**src/rtl/spike_period_encoder.sv**
```systemverilog
// Rate-coding spike generator: latches a spike period per pixel and emits one
// spike every `per` timesteps across a fixed window of T_STEPS timesteps.
module spike_period_encoder #(
  parameter int T_STEPS = 64,
  parameter int CNT_W   = 7
) (
  input  logic             clk,
  input  logic             rst,
  input  logic [7:0]       period_in,
  input  logic             load,
  input  logic             step,
  output logic             busy,
  output logic             spike,
  output logic [CNT_W-1:0] spike_count,
  output logic             done,
  output logic [1:0]       state_dbg
);

  localparam logic [1:0] IDLE = 2'd0;
  localparam logic [1:0] RUN  = 2'd1;
  localparam logic [1:0] DONE = 2'd2;

  localparam logic [CNT_W-1:0] T_LAST = CNT_W'(T_STEPS);

  // Handshake: load and step are single-cycle strobes sampled on the rising
  // edge; load is honoured only in IDLE, step only in RUN, everything else drops.
  logic [1:0]       state;
  logic [7:0]       per;
  logic [7:0]       phase;
  logic [CNT_W-1:0] steps;
  logic [CNT_W-1:0] steps_nxt;
  logic             silent;

  assign steps_nxt = steps + 1'b1;

  always_ff @(posedge clk) begin
    if (!rst) begin
      state       <= IDLE;
      per         <= 8'd0;
      phase       <= 8'd0;
      steps       <= '0;
      silent      <= 1'b0;
      spike       <= 1'b0;
      spike_count <= '0;
    end else begin
      spike <= 1'b0;
      case (state)
        IDLE: begin
          if (load) begin
            per         <= period_in;
            phase       <= period_in - 8'd1;
            silent      <= (period_in == 8'd0) || (period_in == 8'd255);
            steps       <= '0;
            spike_count <= '0;
            state       <= RUN;
          end
        end
        RUN: begin
          if (step) begin
            steps <= steps_nxt;
            // phase counts down to the step on which the next spike fires
            if (!silent) begin
              if (phase == 8'd0) begin
                spike       <= 1'b1;
                spike_count <= spike_count + 1'b1;
                phase       <= per - 8'd1;
              end else begin
                phase <= phase - 8'd1;
              end
            end
            if (steps_nxt == T_LAST) state <= DONE;
          end
        end
        DONE: state <= IDLE;
        default: state <= IDLE;
      endcase
    end
  end

  assign busy      = (state == RUN) || (state == DONE);
  assign done      = (state == DONE);
  assign state_dbg = state;

endmodule

```
**config.mk**
```make
export PLATFORM = ihp-sg13g2
export DESIGN_NAME = spike_period_encoder
export DESIGN_NICKNAME = d
export VERILOG_FILES = /design/src/rtl/spike_period_encoder.sv
export SDC_FILE = /design/constraint.sdc
export NUM_CORES = 1
export LEC_CHECK = 0
export BUFFER_PORTS_ARGS = -buffer_cell sg13g2_buf_2
export CAP_MARGIN = 40
export CORE_MARGIN = 35
export CORE_UTILIZATION = 40
export DETAILED_ROUTE_END_ITERATION = 16
export PLACE_DENSITY = 0.66
export SLEW_MARGIN = 0
export SYNTH_ARGS = -nofsm -noshare
export SYNTH_HDL_FRONTEND = slang
export SYNTH_SLANG_ARGS = --single-unit
```
**constraint.sdc**
```tcl
create_clock -name clk -period 1.59 [get_ports clk]
set_input_delay 0.477 -clock clk [delete_from_list [all_inputs] [get_ports clk]]
set_output_delay 0.477 -clock clk [all_outputs]
set_load 0.01 [all_outputs]
```
==> reports/results.tsv, run 1 <==
metric	value	unit
status	completed	
path_clk_slew	0.04	ns
setup_ws	0.1370	ns
drive_gt1_frac	0.1220	
numCtsBuffers	9	
avgViaCountPerCell	5.553	
final_area	4117	um^2
antenna_cells	0	
path_class	reg -> reg	
metal3WireLength	2740	um
antenna_found_initial	0	
wl_metal2	3682	um
synthCells	217	
p_per_area	452.7	nW/um^2
ys_seq_area_frac	0.4812	
grt_pass1_vias	1702	
pin_count	24	
port_buffers	23	
grt_setup_unrepaired	false	
fp.coreArea	8054	um^2
globalRouteOverflowTotal	0	
drv_slew	0	
clock_latency	0.22	ns
synth_cell_type_count	30	
postCtsSetupBuffers	0	
hold_violations	0	
fmax	688.2	MHz
cts_hold_buf	0	
grt_usage	0.03512	
grt_pass1_wl	10460	um
placementRows	23	
first_pass_iters	4	
tns	0	ns
fin_nets	303	
worst_pin_slew	0.3041	ns
totalWireLength	6572	um
cp_max_fo	8	
avgRoutedWirePerCell	22.28	um
fin_crit	1.453	ns
die_h	163.0	um
arrival	1.55	ns
hold_class	reg -> reg	
dieArea	26580	um^2
start_util	0.4298	
ys_seq_elements	34	
preCtsSetupSlack	0.1050	ns
cts-root-buf	buf_4	
drc	0	
dpl-instance-area	3937	um^2
yosys_warnings	1	
numClockSinks	34	
fanout_violations	0	
cts_max_level	3	
critical_path.endpoint_type	flip-flop	
p_leak	258.0	nW
grt_max_degree	9	
drtIter0Drc	93	
vias	1638	
hpwl	5192	um
avgSynthCellArea	15.95	um^2
taps	0	
gp_congestion	0.4780	
cp-start-kind	flip-flop	
fin_crit_sh	0.9138	
clock_skew	0.004410	ns
synthesis.area	3462	um^2
final_cell_mix	dfrbpq_1, tiehi, buf_2	
finalSetupViolCount	0	
clk_path_buf_depth	2	
r2r_slack	0.14	ns
dr_wl_metal4	149	um
dieWidth	163.0	um
vdd_drop_max	3.223	mV
crit_required	1.69	ns
syn_to_final_growth	18.92	%
relSlewSlack	0.8787	
maxCapViolations	0	
cts_tree	built	
drtAntennaViolNets	0	
==> layer usage <==
layer   global-route usage  share of wire
Metal5                   0              0
Metal2             0.09205           0.56
Metal4                   0          0.023
Metal3             0.05265           0.42
==> path summary, 6_finish.rpt <==
path,cells after the start,to,from
setup / recovery,6,phase[4],state_dbg[0]
hold / removal,2,per[1],per[1]
setup reg to reg,6,phase[4],state_dbg[0]
hold reg to reg,2,per[1],per[1]
==> final cells by class <==
cell class	count	area, um^2
multi-input cells	165	1666
fillers	491	3937
inverters	5	27.22
tie cells	34	246.8
flip-flops and latches	34	1666
clock inverters	6	32.66
clock buffers	9	130.6
repair buffers	42	348.4
==> timing repair <==
action	4_1_cts	5_1_grt
setup endpoints to repair	0	5
gates resized for setup	0	2
endpoints found under the hold margin	0	0
==> state kept, by name, summed over array words and instances, names as in the netlist <==
name         flops
per              8
phase            8
spike_count      7
steps            7
state_dbg        2
silent           1
spike            1
==> logic make-up (layout without fill, tap and decap cells) <==
family                    Yosys count  count (layout)  share of synthesized area
and+or+nand+nor                    98              98                     0.2605
AOI/OAI and AO/OA                  51              51                     0.1457
DFF                                34              34                     0.4812
buffers and inverters              17              62                    0.04036
xor gates and xnor gates           13              13                    0.05451
muxes                               3               3                    0.01572
other                               1              34                   0.002097
==> report_power, final <==
part | total [mW] | internal (mW) | switching [mW]
combinational | 0.202 | 0.0816 | 0.121
clock | 0.429 | 0.218 | 0.210
sequential | 1.23 | 1.21 | 0.0267
total | 1.86 | 1.51 | 0.358
==> cell usage after synthesis (all sizes together) <==
| master | instances | share of area |
|---|---|---|
| nand4 | 8 | 0.025 |
| a221oi | 5 | 0.021 |
| and2 | 9 | 0.024 |
| nand2 | 17 | 0.036 |
| xor2 | 8 | 0.034 |
| nor4 | 4 | 0.016 |
| nor3 | 5 | 0.013 |
| dfrbpq | 34 | 0.48 |
| and3 | 3 | 0.011 |
| nand2b | 3 | 0.0079 |
| nor2b | 5 | 0.013 |
| or2 | 4 | 0.010 |
| mux2 | 3 | 0.016 |
| buf | 12 | 0.032 |
| a22oi | 4 | 0.013 |
| a21oi | 20 | 0.052 |
| tiehi | 1 | 0.0021 |
| xnor2 | 5 | 0.021 |
| o21ai | 20 | 0.052 |
| nor2 | 23 | 0.048 |
| nand3b | 1 | 0.0037 |
| nand3 | 8 | 0.021 |
| or3 | 3 | 0.011 |
| inv | 5 | 0.0079 |
| a21o | 2 | 0.0073 |
| and4 | 5 | 0.021 |
==> critical path, stage by stage, from the launching register on <==
cell and delay, ns:
dfrbpq_1 0.26, nor2b_1 0.30, and3_1 0.27, a22oi_1 0.18
and3_1 0.14, o21ai_1 0.10, a21oi_1 0.08
==> metrics by stage <==
stage	std cells	hold slack, ns	power, mW	util
after CTS	295	0.3173	1.875	0.5091
after floorplan	250	0.2823	1.376	-
final	295	0.3165	1.864	0.5112
after global routing	295	0.3436	1.942	0.5112
after detailed placement	280	0.3053	1.443	0.4888
after global placement	280	0.3015	1.442	0.4888
(Power assumes the default switching activity.)
==> run 2: changes to the inputs <==
MAX_ROUTING_LAYER = Metal4   (was unset)
==> reports/results.tsv, run 2 (synthesis results as in run 1) <==
metric	value	unit	change
status	completed		
hpwl	5192	um	unchanged
maxCapViolations	0		unchanged
finalNonFillerCells	295		unchanged
critical-path-slowest-cell	nor2b_1		
arrival	1.55	ns	about the same
antenna_cells	0		unchanged
dieWidth	163.0	um	unchanged
reg_top3	per (8), phase (8)		
placedCellCount	280		unchanged
grt_max_degree	9		unchanged
drtAntennaViolNets	0		unchanged
cts-root-buf	buf_4		
path_clk_slew	0.04	ns	about the same
fin_nets	303		unchanged
first_pass_iters	4		unchanged
fanout_violations	0		unchanged
grt_usage	0.04849		+0.01337
placementRows	23		unchanged
syn_to_final_growth	18.92	%	unchanged
totalWireLength	6581	um	+0.14%
cts_tree	built		
p_leak	258.0	nW	unchanged
numClockSinks	34		unchanged
finalSetupViolCount	0		unchanged
critical_path.endpoint_type	flip-flop		
pin_count	24		unchanged
avgViaCountPerCell	5.488		-1.2%
fmax	685.1	MHz	-0.46%
drive_gt1_frac	0.1220		unchanged
final_cell_mix	dfrbpq_1, tiehi, buf_2		
clock_latency	0.22	ns	about the same
fin_crit	1.460	ns	+0.006651 ns
max_stage_delay	0.31	ns	about the same
crit_required	1.68	ns	about the same
fin_crit_sh	0.9180		+0.004183
cp_max_fo	8		unchanged
drc	0		unchanged
worst_pin_slew	0.3007	ns	-0.003458 ns
p_per_area	452.6	nW/um^2	about the same
tns	0	ns	unchanged
hold_violations	0		unchanged
die_h	163.0	um	unchanged
clock_skew	0.004798	ns	+0.0003880 ns
grt_pass1_vias	1711		+0.53%
crit_chain	nor2b_1 -> and3_1 -> a22oi_1 -> and3_1 -> o21ai_1 -> a21oi_1		
port_buffers	23		unchanged
cts_hold_buf	0		unchanged
taps	0		unchanged
drv_slew	0		unchanged
vias	1619		-1.2%
dieArea	26580	um^2	unchanged
cts_max_level	3		unchanged
drtIter0Drc	121		+30%
relSlewSlack	0.8801		+0.001379
cpMostUsedCell	and3_1		
clk_path_buf_depth	2		unchanged
path_class	reg -> reg		
cp-start-kind	flip-flop		
grt_setup_unrepaired	false		
grt_pass1_wl	10480	um	+0.14%
numCtsBuffers	9		unchanged
antenna_found_initial	0		unchanged
avgRoutedWirePerCell	22.31	um	+0.14%
hold_class	reg -> reg		
gp_congestion	0.5875		+23%
fp.coreArea	8054	um^2	unchanged
start_util	0.4298		unchanged
vdd_drop_max	3.223	mV	about the same
globalRouteOverflowTotal	0		unchanged
## run 2: cell counts in the layout (fill, tap and decap cells not counted)
Identical to the previous run, type by type.
## run 2: final timing paths
path / from / endpoint / slack [ns] / cells past startpoint
max reg2reg: state_dbg[0] / phase[4] / 0.13 / 6
min: per[1] / per[1] / 0.32 / 2
min reg2reg: per[1] / per[1] / 0.32 / 2
max: state_dbg[0] / phase[4] / 0.13 / 6
## run 2: worst max-delay path, delay by kind of cell, from the launching register on
kind,cells,cell delay [ns]
AO/OA/AOI/OAI,3,0.36
AND/OR/NAND/NOR,3,0.72
flip-flops,1,0.26
## run 2: what timing repair did
action                                  CTS  global route
setup buffers                             0             0
endpoints found under the setup margin    0             5
resized for setup                         0             2
## run 2: final cells by class
| cell class | count | area (um^2) |
|---|---|---|
| inverter | 5 | 27.22 |
| clock inverter | 6 | 32.66 |
| clock buffer | 9 | 130.6 |
| fill | 491 | 3937 |
| timing repair buffer | 42 | 348.4 |
| multi-input combinational | 165 | 1666 |
| tie | 34 | 246.8 |
| sequential | 34 | 1666 |
## run 2: metrics by stage
step / area, um^2 / total power [mW] / util / setup slack [ns] / hold WS (ns)
after floorplan: 3701 / 1.376 / - / 0.1803 / 0.2823
after detailed placement: 3937 / 1.443 / 0.4888 / 0.1050 / 0.3053
after global routing: 4117 / 1.942 / 0.5112 / 0.02443 / 0.3436
after global placement: 3937 / 1.442 / 0.4888 / 0.1338 / 0.3015
final: 4117 / 1.863 / 0.5112 / 0.1303 / 0.3169
after CTS: 4101 / 1.875 / 0.5091 / 0.1065 / 0.3173
## run 2: metal layers
layer | vias to the layer above | wire length [um] | GRT usage
Metal1 | 914 | - | -
Metal2 | 691 | 3724 | 0.09138
Metal3 | 14 | 2749 | 0.05291
Metal4 | 0 | 107 | 0
Metal5 | - | 0 | -
## run 2: where the power goes
part           switching [mW]  internal [mW]
Sequential             0.0267           1.21
Combinational           0.121         0.0816
Clock                   0.209          0.218
Total                   0.357           1.51
==> run 3: changes to the inputs <==
CORE_MARGIN = unset   (was 35)
==> reports/results.tsv, run 3 (synthesis results as in run 1) <==
metric	value	unit	change
crit_required	1.68	ns	about the same
status	completed		
postCtsSetupBuffers	0		unchanged
arrival	1.53	ns	-0.02 ns
finalSetupViolCount	0		unchanged
p_leak	274.5	nW	+6.4%
fanout_violations	0		unchanged
worst_pin_slew	0.2576	ns	-0.04310 ns
cts-root-buf	buf_4		
clock_latency	0.22	ns	about the same
hpwl	4772	um	-8.1%
critical_path.endpoint_type	flip-flop		
fin_nets	302		-0.33%
grt_max_degree	9		unchanged
clk_path_buf_depth	2		unchanged
cts_hold_buf	0		unchanged
pwr-share-comb	0.107		-0.002
antenna_cells	0		unchanged
critPathTopFamily	simple AND/OR/NAND/NOR gates		
seq_power_share	0.665		+0.004
dieArea	16390	um^2	-38%
grt_pass1_wl	10080	um	-3.8%
totalWireLength	6019	um	-8.5%
dieWidth	128.0	um	-21%
fp.coreArea	8404	um^2	+4.3%
fmax	692.8	MHz	+1.1%
maxCapViolations	0		unchanged
critical-path-slowest-cell	dfrbpq_1		
grt_setup_unrepaired	false		
preCtsSetupSlack	0.1169	ns	+0.01189 ns
drtAntennaViolNets	0		unchanged
critPathBufInv	1		+1
syn_to_final_growth	18.50	%	
die_h	128.0	um	-21%
grt_usage	0.07737		+0.02888
drive_gt1_frac	0.1224		+0.0004151
p_sw_frac	0.1881		-0.003728
path_class	reg -> reg		
vias	1646		+1.7%
taps	0		unchanged
relSlewSlack	0.8973		+0.01719
grt_pass1_vias	1736		+1.5%
globalRouteOverflowTotal	0		unchanged
first_pass_iters	4		unchanged
crit_chain	nand2b_2 -> buf_1 -> or3_1 -> a22oi_1 -> nand4_1 -> xnor2_1 -> o21ai_1		
placementRows	24		+4.3%
cp_max_fo	8		unchanged
p_int	1.504	mW	about the same
port_buffers	23		unchanged
antenna_found_initial	0		unchanged
hold_class	reg -> reg		
avgViaCountPerCell	5.599		+2.0%
p_per_area	451.7	nW/um^2	-0.18%
setup_ws	0.1466	ns	+0.01629 ns
avgRoutedWirePerCell	20.47	um	-8.2%
fin_crit	1.443	ns	-0.01629 ns
cts_max_level	3		unchanged
clock_skew	0.005023	ns	+0.0002247 ns
pin_count	24		unchanged
clockPowerShare	0.229		about the same
hold_violations	0		unchanged
tns	0	ns	unchanged
vdd_drop_max	4.363	mV	+35%
fin_crit_sh	0.9078		-0.01024
final_cell_mix	dfrbpq_1, tiehi, buf_2		
drc	0		unchanged
switchingPower	348.6	uW	-2.5%
reg_top3	per (8), phase (8)		
cp-start-kind	flip-flop		
drv_slew	0		unchanged
numClockSinks	34		unchanged
numCtsBuffers	9		unchanged
path_clk_slew	0.04	ns	about the same
cts_tree	built		
max_stage_delay	0.27	ns	-0.04 ns
start_util	0.4119		-0.01791
gp_congestion	0.5676		-3.4%
drtIter0Drc	68		-44%
[run 3: changes by cell type in the layout (fill, tap and decap cells not counted), sizes merged]
cell	previous run	this run
buf	51	50
[run 3: final timing paths]
| check | from | endpoint | slack (ns) | cells past startpoint |
|---|---|---|---|---|
| max | state_dbg[0] | phase[7] | 0.15 | 7 |
| min | per[0] | per[0] | 0.31 | 2 |
| max reg2reg | state_dbg[0] | phase[7] | 0.15 | 7 |
| min reg2reg | per[0] | per[0] | 0.31 | 2 |
[run 3: power groups by stage]
stage               Clock (mW)  Sequential [mW]  Combinational (mW)
floorplan                    0             1.24               0.139
finish                   0.424             1.23               0.198
global route             0.479             1.23               0.225
CTS                      0.440             1.23               0.196
detailed placement           0             1.24               0.195
global placement             0             1.24               0.195
[run 3: final cells by class]
class | count | area, um^2
Inverter | 5 | 27.22
Clock buffer | 9 | 130.6
Clock inverter | 6 | 32.66
Timing Repair Buffer | 41 | 341.1
Fill cell | 537 | 4302
Tie cell | 34 | 246.8
Multi-Input combinational cell | 165 | 1658
Sequential cell | 34 | 1666
[run 3: worst min-delay path: cells and delay by family (launching register included)]
family | cells | cell delay [ns]
AO/OA/AOI/OAI | 2 | 0.09
flip-flops | 1 | 0.18
[run 3: metal layers]
| metal | global-route usage | vias to the layer above | wire (um) | part of all wire |
|---|---|---|---|---|
| Metal1 | - | 910 | - | - |
| Metal2 | 0.1446 | 721 | 3443 | 0.57 |
| Metal3 | 0.08511 | 15 | 2517 | 0.42 |
| Metal4 | 0 | 0 | 59 | 0.0098 |
| Metal5 | - | - | 0 | 0 |
[run 3: repair_timing]
action                                 CTS  global route
setup endpoints to repair                0             2
gates resized for setup                  0             2
endpoints found under the hold margin    0             0
[run 3: stage by stage]
step	area, um^2	total power, mW	instances	util	hold slack [ns]
after global placement	3930	1.439	279	0.4676	0.2981
final	4102	1.853	294	0.4881	0.3125
after global routing	4102	1.939	294	0.4881	0.3324
after CTS	4093	1.867	294	0.4870	0.3130
after floorplan	3701	1.376	250	-	0.2823
after detailed placement	3930	1.439	279	0.4676	0.3012
